===== src/rtl/shift_sched_if.sv =====
// Request/grant/result bundle between two requesters and the shared shift engine.
interface shift_sched_if #(
  parameter int WIDTH = 8,
  parameter int AMTW  = 8
);
  logic             req0, req1;
  logic [WIDTH-1:0] data0, data1;
  logic [AMTW-1:0]  amt0, amt1;
  logic             dir0, dir1;
  logic             gnt0, gnt1;
  logic             done0, done1;
  logic [WIDTH-1:0] result;
  logic             busy;

  modport slave (
    input  req0, req1, data0, data1, amt0, amt1, dir0, dir1,
    output gnt0, gnt1, done0, done1, result, busy
  );

  modport master (
    output req0, req1, data0, data1, amt0, amt1, dir0, dir1,
    input  gnt0, gnt1, done0, done1, result, busy
  );
endinterface


===== src/rtl/shift_sched.sv =====
// Round-robin shared one-bit-per-clock shift engine for two requesters.
// Define SHIFT_SCHED_RIGHT_EN to honour dirN (1 = logical right); otherwise all shifts are left.
module shift_sched #(
  parameter int WIDTH = 8,
  parameter int AMTW  = 8
) (
  input logic          clk,
  input logic          reset,
  shift_sched_if.slave bus
);
  localparam int CW = $clog2(WIDTH + 1);

  typedef enum logic [1:0] {IDLE, SHIFT, DONE} state_e;

  state_e           state_q;
  logic [WIDTH-1:0] work_q, work_d, result_q;
  logic [CW-1:0]    cnt_q;
  logic             owner_q, ptr_q;
  logic             gnt0_q, gnt1_q, done0_q, done1_q, busy_q;

  logic             win;
  logic [WIDTH-1:0] win_data;
  logic [AMTW-1:0]  win_amt;
  logic [CW-1:0]    win_cnt;

`ifdef SHIFT_SCHED_RIGHT_EN
  logic dir_q;
  logic win_dir;
  assign win_dir = win ? bus.dir1 : bus.dir0;
  assign work_d  = dir_q ? (work_q >> 1) : (work_q << 1);
`else
  logic unused_dir;
  assign unused_dir = bus.dir0 ^ bus.dir1;
  assign work_d     = work_q << 1;
`endif

  // ptr_q holds the last requester served; on a tie the other one wins.
  always_comb begin
    win      = (bus.req0 && bus.req1) ? ~ptr_q : bus.req1;
    win_data = win ? bus.data1 : bus.data0;
    win_amt  = win ? bus.amt1 : bus.amt0;
    win_cnt  = (32'(win_amt) >= WIDTH) ? CW'(WIDTH) : CW'(win_amt);
  end

  always_ff @(posedge clk or posedge reset) begin
    if (reset) begin
      state_q  <= IDLE;
      work_q   <= '0;
      result_q <= '0;
      cnt_q    <= '0;
      owner_q  <= 1'b0;
      ptr_q    <= 1'b1;
      gnt0_q   <= 1'b0;
      gnt1_q   <= 1'b0;
      done0_q  <= 1'b0;
      done1_q  <= 1'b0;
      busy_q   <= 1'b0;
`ifdef SHIFT_SCHED_RIGHT_EN
      dir_q    <= 1'b0;
`endif
    end else begin
      gnt0_q  <= 1'b0;
      gnt1_q  <= 1'b0;
      done0_q <= 1'b0;
      done1_q <= 1'b0;
      case (state_q)
        IDLE: begin
          if (bus.req0 || bus.req1) begin
            owner_q <= win;
            work_q  <= win_data;
            cnt_q   <= win_cnt;
`ifdef SHIFT_SCHED_RIGHT_EN
            dir_q   <= win_dir;
`endif
            gnt0_q  <= ~win;
            gnt1_q  <= win;
            busy_q  <= 1'b1;
            state_q <= SHIFT;
          end
        end
        SHIFT: begin
          if (cnt_q != '0) begin
            work_q <= work_d;
            cnt_q  <= cnt_q - CW'(1);
          end else begin
            result_q <= work_q;
            done0_q  <= ~owner_q;
            done1_q  <= owner_q;
            state_q  <= DONE;
          end
        end
        DONE: begin
          ptr_q   <= owner_q;
          busy_q  <= 1'b0;
          state_q <= IDLE;
        end
        default: begin
          busy_q  <= 1'b0;
          state_q <= IDLE;
        end
      endcase
    end
  end

  assign bus.gnt0   = gnt0_q;
  assign bus.gnt1   = gnt1_q;
  assign bus.done0  = done0_q;
  assign bus.done1  = done1_q;
  assign bus.result = result_q;
  assign bus.busy   = busy_q;
endmodule


===== src/flat_wrapper.sv =====
// flat-port wrapper written by rule: the top's interface ports become plain ports
module shift_sched_flat 
#(
  parameter int WIDTH = 8,
  parameter int AMTW  = 8
)
  (clk, reset, bus_req0, bus_req1, bus_data0, bus_data1, bus_amt0, bus_amt1, bus_dir0, bus_dir1, bus_gnt0, bus_gnt1, bus_done0, bus_done1, bus_result, bus_busy);
  shift_sched_if #(.WIDTH(WIDTH), .AMTW(AMTW)) bus_i ();
  input logic clk;
  input logic reset;
  input wire logic [$bits(bus_i.req0)-1:0] bus_req0;
  input wire logic [$bits(bus_i.req1)-1:0] bus_req1;
  input wire logic [$bits(bus_i.data0)-1:0] bus_data0;
  input wire logic [$bits(bus_i.data1)-1:0] bus_data1;
  input wire logic [$bits(bus_i.amt0)-1:0] bus_amt0;
  input wire logic [$bits(bus_i.amt1)-1:0] bus_amt1;
  input wire logic [$bits(bus_i.dir0)-1:0] bus_dir0;
  input wire logic [$bits(bus_i.dir1)-1:0] bus_dir1;
  output wire logic [$bits(bus_i.gnt0)-1:0] bus_gnt0;
  output wire logic [$bits(bus_i.gnt1)-1:0] bus_gnt1;
  output wire logic [$bits(bus_i.done0)-1:0] bus_done0;
  output wire logic [$bits(bus_i.done1)-1:0] bus_done1;
  output wire logic [$bits(bus_i.result)-1:0] bus_result;
  output wire logic [$bits(bus_i.busy)-1:0] bus_busy;
  assign bus_i.req0 = bus_req0;
  assign bus_i.req1 = bus_req1;
  assign bus_i.data0 = bus_data0;
  assign bus_i.data1 = bus_data1;
  assign bus_i.amt0 = bus_amt0;
  assign bus_i.amt1 = bus_amt1;
  assign bus_i.dir0 = bus_dir0;
  assign bus_i.dir1 = bus_dir1;
  assign bus_gnt0 = bus_i.gnt0;
  assign bus_gnt1 = bus_i.gnt1;
  assign bus_done0 = bus_i.done0;
  assign bus_done1 = bus_i.done1;
  assign bus_result = bus_i.result;
  assign bus_busy = bus_i.busy;
  shift_sched #(.WIDTH(WIDTH), .AMTW(AMTW)) u_core (.clk(clk), .reset(reset), .bus(bus_i));
endmodule

===== config.mk =====
export PLATFORM = ihp-sg13g2
export DESIGN_NAME = shift_sched_flat
export DESIGN_NICKNAME = d
export VERILOG_FILES = /design/src/rtl/shift_sched_if.sv /design/src/rtl/shift_sched.sv /design/src/flat_wrapper.sv
export SDC_FILE = /design/constraint.sdc
export NUM_CORES = 1
export LEC_CHECK = 0
export BUFFER_PORTS_ARGS = -buffer_cell sg13g2_buf_1
export CAP_MARGIN = 20
export CORE_ASPECT_RATIO = 1.1
export CORE_MARGIN = 20
export CORE_UTILIZATION = 44
export DETAILED_ROUTE_END_ITERATION = 12
export PLACE_DENSITY = 0.81
export SLEW_MARGIN = 0
export SYNTH_ARGS = -nofsm -noshare
export SYNTH_HDL_FRONTEND = slang
export SYNTH_SLANG_ARGS = --single-unit

===== constraint.sdc =====
create_clock -name clk -period 1.1 [get_ports clk]
set_input_delay 0.22 -clock clk [delete_from_list [all_inputs] [get_ports clk]]
set_output_delay 0.22 -clock clk [all_outputs]
set_load 0.05 [all_outputs]

===== ihp-sg13g2_excerpts/config.mk =====
# From ihp-sg13g2/config.mk (excerpt)
# The design's config.mk overrides what is set with ?=.
export DONT_USE_CELLS += \
sg13g2_lgcp_1 \
sg13g2_sighold \
sg13g2_slgcp_1 \
sg13g2_dfrbp_2
export MIN_ROUTING_LAYER    ?= Metal2
export MAX_ROUTING_LAYER    ?= Metal5

===== ihp-sg13g2_excerpts/tech.lef =====
# From ihp-sg13g2/lef/sg13g2_tech.lef (excerpt)
LAYER Metal2
  TYPE ROUTING ;
  DIRECTION VERTICAL ;
  PITCH 0.48 ;
  WIDTH 0.20 ;
END Metal2
LAYER Metal3
  TYPE ROUTING ;
  DIRECTION HORIZONTAL ;
  PITCH 0.42 ;
  WIDTH 0.20 ;
END Metal3
LAYER Metal4
  TYPE ROUTING ;
  DIRECTION VERTICAL ;
  PITCH 0.48 ;
  WIDTH 0.20 ;
END Metal4
LAYER Metal5
  TYPE ROUTING ;
  DIRECTION HORIZONTAL ;
  PITCH 0.42 ;
  WIDTH 0.20 ;
END Metal5
# From ihp-sg13g2/lef/sg13g2_stdcell.lef (excerpt)
SITE CoreSite
  CLASS CORE ;
  SIZE 0.48 BY 3.78 ;
END CoreSite

===== ihp-sg13g2_excerpts/setRC.tcl =====
# From ihp-sg13g2/setRC.tcl (excerpt)
# Resistance in kohm and capacitance in pF, per um of wire. Final timing uses extracted values instead.
set_layer_rc -layer Metal2 -resistance 2.53519E-03 -capacitance 1.69121E-04
set_layer_rc -layer Metal3 -resistance 1.54329E-03 -capacitance 1.82832E-04
set_layer_rc -layer Metal4 -resistance 6.31424E-04 -capacitance 1.66454E-04
set_layer_rc -layer Metal5 -resistance 6.84051E-04 -capacitance 8.57431E-05
set_wire_rc -signal -resistance 2.07259E-03 -capacitance 1.73072E-04
set_wire_rc -clock -resistance 2.48603E-03 -capacitance 1.44812E-04

===== ihp-sg13g2_excerpts/cells.lib =====
/* Excerpt of the cell library that the flow read, with its values unchanged. It holds, for a
   selection of cell families, the type with the most total area after synthesis of the first run.
   It also covers part of the worst setup path after layout of the first run. Some of that path's
   arcs have their delay table, with only the index points near the path's slews and loads. Of an
   arc's conditions, only those that set its delay on the path are kept. The other tables are
   samples, cut to their first index points. Everything else is left out. */
/* ihp-sg13g2/lib/sg13g2_stdcell_typ_1p20V_25C.lib */
library (sg13g2_stdcell_typ_1p20V_25C) {
  delay_model : table_lookup;
  capacitive_load_unit (1,pf);
  leakage_power_unit : "1pW";
  time_unit : "1ns";
  voltage_unit : "1V";
  nom_temperature : 25;
  nom_voltage : 1.2;
  operating_conditions (sg13g2_stdcell_typ_1p20V_25C) {
    process : 1;
    temperature : 25;
    voltage : 1.2;
  }
  power_lut_template (POWER_7x7ds1) {
    variable_1 : input_transition_time;
    variable_2 : total_output_net_capacitance;
  }
  lu_table_template (TIMING_DELAY_7x7ds1) {
    variable_1 : input_net_transition;
    variable_2 : total_output_net_capacitance;
  }
  power_lut_template (passive_POWER_7x1ds1) {
    variable_1 : input_transition_time;
  }
  cell (sg13g2_a21oi_1) {
    area : 9.072;
    pin (Y) {
      direction : "output";
      function : "!((A1*A2)+B1)";
      max_capacitance : 0.3;
      timing () {
        related_pin : "B1";
        timing_sense : negative_unate;
        timing_type : combinational;
        when : "(A1 * !A2)";
        cell_fall (TIMING_DELAY_7x7ds1) {
          index_1 ("0.0186, 0.0966, 0.174, 0.3294");
          index_2 ("0.001, 0.0234");
          values ( \
            "0.0222611, 0.0743531", \
            "0.0440485, 0.120523", \
            "0.0556424, 0.155019", \
            "0.0705636, 0.206756" \
          );
        }
      }
    }
    pin (A1) {
      direction : "input";
      capacitance : 0.00301392;
      rise_capacitance : 0.00298592;
      fall_capacitance : 0.00304192;
    }
    pin (A2) {
      direction : "input";
      capacitance : 0.00304949;
      rise_capacitance : 0.00309582;
      fall_capacitance : 0.00300316;
    }
    pin (B1) {
      direction : "input";
      capacitance : 0.00287829;
      rise_capacitance : 0.0029488;
      fall_capacitance : 0.00280779;
    }
  }
  cell (sg13g2_a22oi_1) {
    area : 10.8486;
    cell_leakage_power : 138.865;
    pin (Y) {
      direction : "output";
      function : "!((A1*A2)+(B1*B2))";
      max_capacitance : 0.3;
    }
    pin (A1) {
      direction : "input";
      capacitance : 0.00310361;
      rise_capacitance : 0.00308057;
      fall_capacitance : 0.00312665;
    }
    pin (A2) {
      direction : "input";
      capacitance : 0.00309569;
      rise_capacitance : 0.00314706;
      fall_capacitance : 0.00304433;
    }
    pin (B1) {
      direction : "input";
      capacitance : 0.00303787;
      rise_capacitance : 0.00317505;
      fall_capacitance : 0.0029007;
    }
    pin (B2) {
      direction : "input";
      capacitance : 0.00301539;
      rise_capacitance : 0.00307879;
      fall_capacitance : 0.002952;
    }
  }
  cell (sg13g2_buf_1) {
    area : 7.2576;
    pin (X) {
      direction : "output";
      function : "A";
      max_capacitance : 0.3;
      timing () {
        related_pin : "A";
        timing_sense : positive_unate;
        timing_type : combinational;
        cell_rise (TIMING_DELAY_7x7ds1) {
          index_1 ("0.0186, 0.0966");
          index_2 ("0.001, 0.0234");
          values ( \
            "0.0497009, 0.115315", \
            "0.0829743, 0.149228" \
          );
        }
      }
    }
    pin (A) {
      direction : "input";
      capacitance : 0.00226339;
      rise_capacitance : 0.00229273;
      fall_capacitance : 0.00223405;
    }
  }
  cell (sg13g2_dfrbpq_1) {
    area : 48.9888;
    cell_leakage_power : 510.516;
    pin (Q) {
      direction : "output";
      function : "IQ";
      max_capacitance : 0.3;
      timing () {
        related_pin : "CLK";
        timing_sense : non_unate;
        timing_type : rising_edge;
        cell_rise (TIMING_DELAY_7x7ds1) {
          index_1 ("0.0186, 0.0966");
          index_2 ("0.001, 0.0234, 0.039");
          values ( \
            "0.156312, 0.221556, 0.264872", \
            "0.193883, 0.259702, 0.303134" \
          );
        }
      }
    }
    pin (CLK) {
      direction : "input";
      capacitance : 0.00276968;
      rise_capacitance : 0.00296935;
      fall_capacitance : 0.00253673;
      internal_power () {
        rise_power (passive_POWER_7x1ds1) {
          index_1 ("0.0186, 0.0966, 0.174");
          values ( \
            "0.0110468, 0.0106605, 0.0106869" \
          );
        }
      }
    }
    pin (D) {
      direction : "input";
      capacitance : 0.00141962;
      rise_capacitance : 0.00140953;
      fall_capacitance : 0.00142972;
    }
    pin (RESET_B) {
      direction : "input";
      capacitance : 0.00508666;
      rise_capacitance : 0.00509659;
      fall_capacitance : 0.00507838;
    }
    ff (IQ,IQN) {
      clear : "RESET_B'";
      clocked_on : "CLK";
      next_state : "D";
    }
  }
  cell (sg13g2_mux2_1) {
    area : 18.144;
    cell_leakage_power : 246.339;
    pin (X) {
      direction : "output";
      function : "(!S*A0)+(S*A1)";
      max_capacitance : 0.3;
      internal_power () {
        related_pin : "S";
        rise_power (POWER_7x7ds1) {
          index_1 ("0.0186, 0.0966");
          index_2 ("0.001, 0.0234");
          values ( \
            "0.00907677, 0.00945737", \
            "0.00898543, 0.00934673" \
          );
        }
      }
    }
    pin (A0) {
      direction : "input";
      capacitance : 0.00278055;
      rise_capacitance : 0.00282301;
      fall_capacitance : 0.00273808;
    }
    pin (A1) {
      direction : "input";
      capacitance : 0.00288461;
      rise_capacitance : 0.0029269;
      fall_capacitance : 0.00284232;
    }
    pin (S) {
      direction : "input";
      capacitance : 0.00505031;
      rise_capacitance : 0.00509659;
      fall_capacitance : 0.00500403;
    }
  }
  cell (sg13g2_nand4_1) {
    area : 10.8864;
    pin (Y) {
      direction : "output";
      function : "!(A*B*C*D)";
      max_capacitance : 0.3;
      timing () {
        related_pin : "C";
        timing_sense : negative_unate;
        timing_type : combinational;
        cell_fall (TIMING_DELAY_7x7ds1) {
          index_1 ("0.0186, 0.0966");
          index_2 ("0.001, 0.0234");
          values ( \
            "0.0791897, 0.257114", \
            "0.10484, 0.287102" \
          );
        }
      }
    }
    pin (A) {
      direction : "input";
      capacitance : 0.00287103;
      rise_capacitance : 0.00290247;
      fall_capacitance : 0.00283958;
    }
    pin (B) {
      direction : "input";
      capacitance : 0.00301034;
      rise_capacitance : 0.00310698;
      fall_capacitance : 0.00291369;
    }
    pin (C) {
      direction : "input";
      capacitance : 0.00302907;
      rise_capacitance : 0.00313842;
      fall_capacitance : 0.00291972;
    }
    pin (D) {
      direction : "input";
      capacitance : 0.00299934;
      rise_capacitance : 0.00312127;
      fall_capacitance : 0.00287742;
    }
  }
  cell (sg13g2_nor2b_2) {
    area : 12.7008;
    pin (Y) {
      direction : "output";
      function : "!(A+!B_N)";
      max_capacitance : 0.6;
      timing () {
        related_pin : "B_N";
        timing_sense : positive_unate;
        timing_type : combinational;
        cell_rise (TIMING_DELAY_7x7ds1) {
          index_1 ("0.0186, 0.0966, 0.174, 0.3294");
          index_2 ("0.001, 0.0468");
          values ( \
            "0.0785573, 0.213982", \
            "0.116584, 0.252127", \
            "0.14183, 0.278166", \
            "0.178896, 0.316831" \
          );
        }
      }
    }
    pin (A) {
      direction : "input";
      capacitance : 0.00567165;
      rise_capacitance : 0.00582798;
      fall_capacitance : 0.00551533;
    }
    pin (B_N) {
      direction : "input";
      capacitance : 0.00268047;
      rise_capacitance : 0.00272502;
      fall_capacitance : 0.00263592;
    }
  }
  cell (sg13g2_o21ai_1) {
    area : 9.072;
    cell_leakage_power : 126.64;
    pin (Y) {
      direction : "output";
      function : "!((A1+A2)*B1)";
      max_capacitance : 0.3;
      timing () {
        related_pin : "B1";
        timing_sense : negative_unate;
        timing_type : combinational;
        when : "(!A1 * A2)";
        cell_rise (TIMING_DELAY_7x7ds1) {
          index_1 ("0.0966, 0.174");
          index_2 ("0.001, 0.0234");
          values ( \
            "0.049992, 0.147256", \
            "0.0625123, 0.18345" \
          );
        }
      }
    }
    pin (A1) {
      direction : "input";
      capacitance : 0.00337155;
      rise_capacitance : 0.00346418;
      fall_capacitance : 0.00327892;
    }
    pin (A2) {
      direction : "input";
      capacitance : 0.0033406;
      rise_capacitance : 0.00352754;
      fall_capacitance : 0.00315366;
    }
    pin (B1) {
      direction : "input";
      capacitance : 0.00320963;
      rise_capacitance : 0.00329962;
      fall_capacitance : 0.00311964;
    }
  }
}

Word level (Yosys, flattened, before mapping)
Cells that the tools add are included.

word-level totals
  input bits = 38
  register bits = 29
  logic and storage cells = 56

cells by class
  bitwise logic cells = 5
  add/sub/neg operators = 1
  eq/ne operators = 5
  magnitude comparators = 1
  reductions and logical operators = 10
  multiplexer cells = 23

operators by type and width
  kind                                                                                  number
  8-bit 2-to-1 mux                                                                      4
  8-bit one-hot mux with 2 select lines                                                 1
  4-bit 2-to-1 mux                                                                      3
  1-bit 2-to-1 mux                                                                      10
  8-bit by 4-bit greater-or-equal comparator with 1-bit output (second input constant)  1
  4-bit one-hot mux with 2 select lines                                                 1
  2-bit AND reduction                                                                   4
  1-bit inverter                                                                        5
  2-bit 2-to-1 mux                                                                      2
  2-bit by 1-bit inequality test with 1-bit output (second input constant)              2
  2-bit one-hot mux with 2 select lines                                                 1
  4-bit nonzero test                                                                    1
  4-bit by 1-bit subtractor with 4-bit output (second input constant)                   1
  3-bit AND reduction                                                                   1
  2-bit by 1-bit equality test with 1-bit output (second input constant)                1
  2-bit equality test (second input constant)                                           1
  2-bit logical NOT                                                                     1
  2-bit inequality test (second input constant)                                         1
  1-bit one-hot mux with 2 select lines                                                 1
  2-bit nonzero test                                                                    1
  1-bit logical AND                                                                     1
  1-bit logical OR                                                                      1

Depth between registers and ports, before layout
Gate-level depths: netlist of the first run.

  depth after elaboration = 7
  gate-level depth with buffers = 6

Worst setup path before layout of the first run
No wires, ideal clock.

  path type = reg2reg
  from = reg u_core.state_q[0]
  to = reg u_core.result_q[0], in the netlist u_core.bus.result[0]
  buffers on the path = 1
  slack = 229 ps
  required time = 977 ps
  arrival time = 748 ps
  cell stages (with the launch flop) = 7
  library setup time = 123 ps
  period minus slack after synthesis = 871 ps
  path through = dfrbpq_1 nor2b_2 and2_1 nand2b_1 buf_4 inv_4 mux2_1

between the ends
  longest elaborated chain between the ends = 2

RTL lines
  what                                            line               source
  start, declared                                 shift_sched.sv:15  state_e state_q;
  start signal, assigned                          shift_sched.sv:47  state_q <= IDLE;
  start signal, assigned                          shift_sched.sv:78  state_q <= SHIFT;
  start signal, assigned                          shift_sched.sv:89  state_q <= DONE;
  2-bit by 1-bit equality test with 1-bit output  shift_sched.sv:66  case (state_q)
  2-bit AND reduction (no line)                   -
  end signal, assigned                            shift_sched.sv:86  result_q <= work_q;
  end, declared                                   shift_sched.sv:16  logic [WIDTH-1:0] work_q, work_d, result_q;

No other way between the ends.
A chain may end at the register's enable or synchronous reset.

Worst setup path after layout of the first run
  from = reg u_core.state_q[0]
  to = reg u_core.cnt_q[3]

between the ends
  longest elaborated chain between the ends = 3
  elaborated cells between the ends (all ways) = 7
  those cells by class = eq/ne: 3; mux: 1; reduce/logical: 3

RTL lines
  what                                                                                              line               source
  2-bit by 1-bit equality test with 1-bit output or 2-bit logical NOT (tied branches)               shift_sched.sv:66
  2-bit by 1-bit inequality test with 1-bit output (no line) or 2-bit nonzero test (tied branches)  -
  3-bit AND reduction (no line)                                                                     -
  end signal, assigned                                                                              shift_sched.sv:71  cnt_q <= win_cnt;
  end signal, assigned                                                                              shift_sched.sv:84  cnt_q <= cnt_q - CW'(1);
  end, declared                                                                                     shift_sched.sv:17  logic [CW-1:0] cnt_q;

Several ways; a longest one is shown, not always the timed one.

Use of the excerpt's cells after synthesis of the first run
cells by type
  cell type                      number  area of all instances (µm²)
  dfrbpq_1                       29      1420.7
  mux2_1                         17      308.4
  a22oi_1                        12      130.2
  a21oi_1                        13      117.9
  o21ai_1                        13      117.9
  nor2b_2                        1       12.7
  nand4_1                        1       10.9
  types not in the excerpt (20)  59      566.1
  total                          145     2684.9

Cell delays on the worst setup path of the routed design of the first run
Loads are pin plus wire capacitance. Wire resistance can move a delay away from a plain table lookup.

launch
  path type = reg2reg
  launch clock arrival = 0.2156 ns

arcs
  cell type  arc     edges       input wire delay (ns)  input slew (ns)  load (pF)  arc delay (ns)
  dfrbpq_1   CLK->Q  rise->rise  0.0000                 0.0365           0.0235     0.2305
  nor2b_2    B_N->Y  rise->rise  0.0001                 0.1016           0.0168     0.1648
  buf_1      A->X    rise->rise  0.0001                 0.0942           0.0075     0.1011
  buf_1      A->X    rise->rise  0.0001                 0.0415           0.0156     0.1024
  nand4_1    C->Y    rise->fall  0.0002                 0.0717           0.0105     0.1730
  o21ai_1    B1->Y   fall->rise  0.0001                 0.1486           0.0085     0.0962
  a21oi_1    B1->Y   rise->fall  0.0001                 0.1212           0.0031     0.0555

end of the path
  arrival time = 1.1400 ns
  required time = 1.1945 ns
  slack = 0.0545 ns

==> results.cfg, run 1 <==
[place]
dp.cells = 202
portBuffers = 48
gp_congestion = 0.562
hpwl_mm = 4.17

[layout]
fill_cells = 299
fin_cells = 217
fin_util = 0.581
nNetsFinal = 254
drive_above_1_share = 0.115
syn_to_final_growth_pct = 20.9
antenna_cells = 0

[routing]
dr_total_vias = 1191
dr.pass1.iters = 4
drt_iter0_markers = 63
wl_per_cell_um = 24.4
route.detailed.drc = 0
avgViaCountPerCell = 5.49
routed_wirelength_mm = 5.30
ant_nets = 0

[sta]
finalHoldViolCount = 0
worstMarginPinSlew_ns = 0.235
final.min_clock_period_ns = 1.05
finalSetupViolations = 0
clock_skew_ns = 0.00338
drv_fanout = 0
slew_headroom = 0.906
fin_crit_sh = 0.950
report.final.slew_viol_count = 0
fmaxAchievable_ghz = 0.957

[power_and_ir_drop]
peakVddDrop_v = 0.0147
powerDensity_nw_per_um2 = 1360
leakagePower_nw = 165

[synth]
synth_commonest_cells = dfrbpq_1 (29), mux2_1 (17), a21oi_1 (13), inv_1 (13), o21ai_1 (13)
synthesis.nets = 183
synth_top_area_cell = dfrbpq_1
ys_seq_area_frac = 0.529
syn_area_per_cell_um2 = 18.5
synth_cells = 145
synth_cell_types = 27
ys_seq_elements = 29
synth_most_common_cell = dfrbpq_1
synth_area_leaders = dfrbpq_1 (53%), mux2_1 (11%), a22oi_1 (4.8%)
yosysWarnings = 1
syn_area_um2 = 2690
yosysTopAreaCellShare = 0.529
synth_ff_type = dfrbpq_1

[clocking]
cts_max_path_buffers = 2
cts_root_buf = buf_4
cts_buffers = 9
cts_tree = done
cts.htree.levels = 3
clock_sinks = 29
clk_latency_ns = 0.22
clk_pin_slew_ns = 0.04

[setup_path]
r2r_start = u_core.state_q[0]$_DFFE_PP0P_
worst_setup_path_end_kind = flop
crit_start = u_core.state_q[0]$_DFFE_PP0P_
worst-path-max-fanout = 5
path_class = flop to flop
required_ns = 1.19
startpoint_type = flop
critical_path_arrival_ns = 1.14

[global_routing]
grt_antenna_before_repair = 0
grt_pass1_wl_mm = 8.16
grt_overflow = 0
grt_pass1_vias = 1275
grt_max_degree = 9
grt_usage = 0.0559

[die]
tapCellCount = 0
die_x_um = 114
io_pins = 51
die_h_um = 122
rows = 20
core_um2 = 5590
die_area_um2 = 14000
initial_utilization = 0.481

[min_path]
holdCritStartpoint = bus_amt0[0]
hold_path.class = input pin to flop

[run_status]
status = finished, final reports clean

[run]
drv_cap = 0
==> stage by stage <==
step                area [um2]  total power, mW  hold WS [ns]  setup WS [ns]  setup TNS [ns]
floorplan                 2690             3.54         0.244          0.172               0
global placement          3070             3.80         0.261         0.0727               0
detailed placement        3070             3.85         0.263         0.0275               0
CTS                       3220             4.42         0.168         0.0203               0
global route              3250             4.64         0.180        -0.0299         -0.0410
finish                    3250             4.42         0.179         0.0545               0
==> cells by family after synthesis <==
group / synth area share
flip-flops: 0.529
multiplexers: 0.115
buffers and inverters: 0.0757
AND/OR/NAND/NOR: 0.130
AO/OA/AOI/OAI: 0.151
==> area by class of cell <==
type / instances / area (um2) / share of cell area
sequential: 29 / 1420 / 0.438
clock buffer: 9 / 131 / 0.0402
multi-input combinational: 94 / 1060 / 0.327
clock inverter: 3 / 16.3 / 0.00503
inverter: 15 / 88.9 / 0.0274
timing repair buffer: 67 / 528 / 0.163
==> placed cells by master (no fill, tap or decap) <==
cell type	n
nor4_1	1
a21o_1	3
nor2b_1	3
dfrbpq_1	29
nor2b_2	1
a21oi_1	13
inv_4	1
nand3_1	3
buf_1	58
buf_8	1
or4_1	1
nand2_2	1
buf_2	6
nand4_1	1
a22oi_1	12
nor4_2	1
nor3_1	1
o21ai_1	13
nand2b_1	4
and2_1	10
inv_2	1
nor2_2	2
nand2_1	3
inv_1	16
mux2_1	17
nor2_1	2
or2_1	2
buf_4	11
==> worst paths after layout <==
| kind | end | slack (ns) | cells past startpoint |
|---|---|---|---|
| max reg2reg | u_core.cnt_q[3]$_DFFE_PP0P_ | 0.05 | 6 |
| max in group asynchronous | u_core.bus.result[5]$_DFFE_PP0P_ | 0.54 | 3 |
| min in group asynchronous | u_core.bus.busy$_DFFE_PP0P_ | 0.36 | 2 |
| min reg2reg | u_core.bus.done0$_DFF_PP0_ | 0.28 | 1 |
| max | u_core.cnt_q[3]$_DFFE_PP0P_ | 0.05 | 6 |
| min | u_core.cnt_q[0]$_DFFE_PP0P_ | 0.18 | 3 |
==> routing by layer <==
metal	track usage	wire length, um
Metal2	0.153	3090
Metal3	0.0799	2070
Metal4	0	134
Metal5	0	0
==> critical path, stage by stage (launching register included) <==
cell and delay [ns]:
dfrbpq_1 0.23, nor2b_2 0.16, buf_1 0.10, buf_1 0.10, nand4_1 0.17, o21ai_1 0.10, a21oi_1 0.06
==> sequential cells by signal, indices dropped and copies added (netlist names) <==
signal	cells
u_core.work_q	8
u_core.bus.result	8
u_core.cnt_q	4
u_core.bus.busy	1
u_core.bus.gnt0	1
u_core.owner_q	1
u_core.state_q	2
u_core.bus.gnt1	1
u_core.bus.done1	1
u_core.bus.done0	1
u_core.ptr_q	1
==> power breakdown <==
| part | total (mW) | internal (mW) | switching, mW |
|---|---|---|---|
| Sequential | 2.27 | 2.08 | 0.184 |
| Combinational | 1.59 | 0.705 | 0.889 |
| Clock | 0.554 | 0.306 | 0.248 |
==> repair_timing <==
action / in CTS / in global routing
resized for setup: 0 / 2
setup buffers: 0 / 3
endpoints found under the setup margin: 0 / 8
hold buffers: 0 / 0
No activity file was read; power rests on OpenSTA's default activity.
==> run 2, diff against run 1 <==
PLACE_DENSITY = 0.71   (was 0.81)
==> results.cfg, run 2 (synthesized netlist as in run 1, its figures left out) <==
[layout]
final_common_cell = buf_1
syn_to_final_growth_pct = 19.9
drive_above_1_share = 0.112
final_cell_mix = buf_1 (57), dfrbpq_1 (29), mux2_1 (17), inv_1 (16)
nNetsFinal = 252
postLayoutCellArea_um2 = 3220
antenna_cells = 0

[place]
portBuffers = 48
hpwl_mm = 4.48
gp_congestion = 0.560
placed_area_um2 = 3070

[sta]
drv_fanout = 0
slew_headroom = 0.908
clock_skew_ns = 0.00443
report.final.slew_viol_count = 0
fin_crit_sh = 0.934
rsz0062_at_grt = false
worstMarginPinSlew_ns = 0.232
final.min_clock_period_ns = 1.03
fmaxAchievable_ghz = 0.973
finalSetupViolations = 0
finalHoldViolCount = 0
fin_tns_setup_ns = 0

[setup_path]
cp_common_cell = buf_2
worst-path-max-fanout = 8
path_class = flop to flop
cp_slowest_cell = dfrbpq_1
cpPeakStageDelay_ns = 0.23
startpoint_type = flop
worst_setup_path_end_kind = flop
cp_cell_sequence = nor2b_2 > buf_2 > buf_2 > a21oi_1 > a22oi_1 > mux2_1
critical_path_arrival_ns = 1.12
required_ns = 1.20

[power_and_ir_drop]
leakagePower_nw = 162
powerDensity_nw_per_um2 = 1370
peakVddDrop_v = 0.0110

[clocking]
clk_latency_ns = 0.22
clock_sinks = 29
cts_root_buf = buf_4
cts_resized = 0
hold_buffers = 0
cts.htree.levels = 3
postCtsSetupBuffers = 0
cts_buffers = 9
cts_tree = done
clk_pin_slew_ns = 0.04
cts_max_path_buffers = 2

[die]
core_um2 = 5590
die_h_um = 122
initial_utilization = 0.481
io_pins = 51
die_x_um = 114
rows = 20
die_area_um2 = 14000
tapCellCount = 0

[routing]
dr.pass1.iters = 4
dr_wl_metal3_mm = 2.38
metal2Wirelength_mm = 3.02
metal4_length_um = 124
dr_total_vias = 1248
highest_layer = Metal4
avgViaCountPerCell = 5.80
ant_nets = 0
drt_iter0_markers = 61
wl_per_cell_um = 25.7
routed_wirelength_mm = 5.52
route.detailed.drc = 0

[run]
drv_cap = 0

[min_path]
hold_path.class = input pin to flop

[global_routing]
grt_overflow = 0
grt_pass1_vias = 1308
grt_antenna_before_repair = 0
grt_max_degree = 9
grt_usage = 0.0581
grt_pass1_wl_mm = 8.38

[run_status]
status = finished, final reports clean
==> run 2: changes by cell type in the layout (fill, tap and decap cells not counted), sizes merged <==
| cell | change |
|---|---|
| buf | -2 |
==> run 2: final timing paths <==
kind                                          startpoint                            to  slack [ns]  cells after the start
max                        u_core.state_q[0]$_DFFE_PP0P_  u_core.work_q[4]$_DFFE_PP0P_        0.07                      6
min                                          bus_amt0[2]   u_core.cnt_q[2]$_DFFE_PP0P_        0.19                      3
max reg2reg                u_core.state_q[0]$_DFFE_PP0P_  u_core.work_q[4]$_DFFE_PP0P_        0.07                      6
min reg2reg                   u_core.owner_q$_DFFE_PP0P_    u_core.bus.done0$_DFF_PP0_        0.27                      1
max in group asynchronous                          reset  u_core.work_q[1]$_DFFE_PP0P_        0.51                      3
min in group asynchronous                          reset     u_core.bus.gnt0$_DFF_PP0_        0.37                      2
==> run 2: layout make-up <==
cell class / instances / area (um2)
fillers: 323 / 2370
repair buffers: 65 / 501
multi-input cells: 94 / 1060
clock buffers: 9 / 131
clock inverters: 3 / 16.3
flip-flops and latches: 29 / 1420
inverters: 15 / 88.9
==> run 2: worst max-delay path: cells and delay by family, from the launching register on <==
family	cells	cell delay, ns
buffers and inverters	2	0.27
DFF	1	0.23
AOI/OAI and AO/OA	2	0.16
and+or+nand+nor	1	0.13
muxes	1	0.11
==> run 2: per-layer routing <==
metal / track usage / vias to the layer above
Metal1: - / 665
Metal2: 0.151 / 554
Metal3: 0.0894 / 29
Metal4: 0 / 0
Metal5: 0 / -
==> run 2: metrics by stage <==
stage	power [mW]	cells	setup WS (ns)	hold slack, ns	utilization
CTS	4.44	215	0.0983	0.185	0.576
floorplan	3.54	145	0.172	0.244	-
finish	4.41	215	0.0727	0.192	0.576
detailed placement	3.88	203	-0.0110	0.271	0.550
global placement	3.81	203	0.0183	0.261	0.550
global route	4.66	215	0.00437	0.181	0.576
==> run 2: where the power goes <==
part           total [mW]  switching (mW)  internal (mW)
Sequential           2.27           0.188           2.08
Combinational        1.59           0.898          0.696
Clock               0.548           0.241          0.306
==> run 3, diff against run 2 <==
CORE_MARGIN = 22   (was 20)
CORE_UTILIZATION = 45   (was 44)
PLACE_DENSITY = 0.72   (was 0.71)
==> results.cfg, run 3 (synthesized netlist as in run 1, its figures left out) <==
[routing]
wl_per_cell_um = 24.7
ant_nets = 0
routed_wirelength_mm = 5.43
highest_layer = Metal4
metal4_length_um = 217
drt_iter0_markers = 79
metal2Wirelength_mm = 3.02
dr_total_vias = 1287
route.detailed.drc = 0
dr.pass1.iters = 4
dr_wl_metal3_mm = 2.20
avgViaCountPerCell = 5.85

[layout]
nNetsFinal = 257
final_cell_mix = buf_1 (64), dfrbpq_1 (29), mux2_1 (17), inv_1 (16)
postLayoutCellArea_um2 = 3250
final_common_cell = buf_1
drive_above_1_share = 0.100
syn_to_final_growth_pct = 21.1
fin_cells = 220
antenna_cells = 0

[power_and_ir_drop]
leakagePower_nw = 174
powerDensity_nw_per_um2 = 1350
peakVddDrop_v = 0.0107

[clocking]
postCtsSetupBuffers = 0
cts_root_buf = buf_4
hold_buffers = 0
cts_buffers = 9
cts_max_path_buffers = 2
clk_pin_slew_ns = 0.04
cts_tree = done
clk_latency_ns = 0.21
clock_sinks = 29
cts_resized = 0
cts.htree.levels = 3

[sta]
finalSetupViolations = 0
fin_crit_sh = 0.918
slew_headroom = 0.910
rsz0062_at_grt = false
drv_fanout = 0
fmaxAchievable_ghz = 0.990
finalHoldViolCount = 0
final.min_clock_period_ns = 1.01
clock_skew_ns = 0.00608
report.final.slew_viol_count = 0
worstMarginPinSlew_ns = 0.226
fin_tns_setup_ns = 0

[setup_path]
required_ns = 1.19
critical_path_arrival_ns = 1.10
r2r-end = u_core.work_q[5]$_DFFE_PP0P_
cpPeakStageDelay_ns = 0.23
path_class = flop to flop
worst_setup_path_end_kind = flop
regToRegSetupSlack_ns = 0.09
crit_start = u_core.state_q[0]$_DFFE_PP0P_
cp_cell_sequence = nor2b_2 > buf_2 > buf_1 > a21oi_1 > a22oi_1 > mux2_1
r2r_start = u_core.state_q[0]$_DFFE_PP0P_
r2r_cells = 6
worst-path-max-fanout = 7
cp_slowest_cell = dfrbpq_1
startpoint_type = flop

[min_path]
hold_path.class = input pin to flop
holdCritStartpoint = bus_amt0[2]
min_to = u_core.cnt_q[2]$_DFFE_PP0P_
hold_depth = 3

[die]
die_area_um2 = 14700
core_um2 = 5830
die_x_um = 118
initial_utilization = 0.461
tapCellCount = 0
die_h_um = 125
rows = 21
io_pins = 51

[run_status]
status = finished, final reports clean

[place]
dp.cells = 208
placed_area_um2 = 3100
portBuffers = 48
hpwl_mm = 4.54
gp_congestion = 0.553

[global_routing]
grt_overflow = 0
grt_pass1_wl_mm = 8.46
grt_usage = 0.0534
grt_max_degree = 9
grt_pass1_vias = 1316
grt_antenna_before_repair = 0

[run]
drv_cap = 0
[run 3: cell count changes in the layout (fill, tap and decap cells not counted), sizes merged]
| cell | delta |
|---|---|
| buf | +5 |
[run 3: power by group]
group	switching, mW	internal (mW)
registers	0.185	2.08
clock network	0.244	0.306
logic	0.888	0.692
total	1.32	3.08
[run 3: worst max path at each step]
| stage | to | depth (start not counted) |
|---|---|---|
| 2_1_floorplan | u_core.bus.busy$_DFFE_PP0P_ | 1 |
| 3_3_place_gp | u_core.work_q[0]$_DFFE_PP0P_ | 6 |
| 3_5_place_dp | u_core.cnt_q[2]$_DFFE_PP0P_ | 5 |
| 4_1_cts | u_core.bus.result[1]$_DFFE_PP0P_ | 6 |
| 5_1_grt | u_core.work_q[3]$_DFFE_PP0P_ | 6 |
| 6_report | u_core.work_q[5]$_DFFE_PP0P_ | 6 |
[run 3: layer usage]
metal	vias to the layer above	GRT usage
Metal2	572	0.144
Metal3	39	0.0760
Metal1	676	-
Metal4	0	0.00294
Metal5	-	0
[run 3: worst max-delay path: cells and delay by family (launching register included)]
kind | cells | cell delay (ns)
compound gates | 2 | 0.15
buf+inv | 2 | 0.27
flops | 1 | 0.23
mux | 1 | 0.11
simple gates | 1 | 0.14
[run 3: through the flow]
stage | power (mW) | hold slack, ns | setup slack, ns | util
after floorplan | 3.54 | 0.244 | 0.172 | -
final | 4.40 | 0.196 | 0.0902 | 0.558
after detailed placement | 3.87 | 0.262 | 0.0517 | 0.532
after global placement | 3.82 | 0.260 | 0.0772 | 0.532
after CTS | 4.42 | 0.194 | 0.0714 | 0.557
after global routing | 4.62 | 0.191 | 0.0264 | 0.558
[run 3: cell type report]
type                    count  area (um2)
inverters                  15        88.9
clock inverters             3        16.3
flip-flops and latches     29        1420
repair buffers             70         533
clock buffers               9         131
fillers                   340        2580
multi-input cells          94        1060
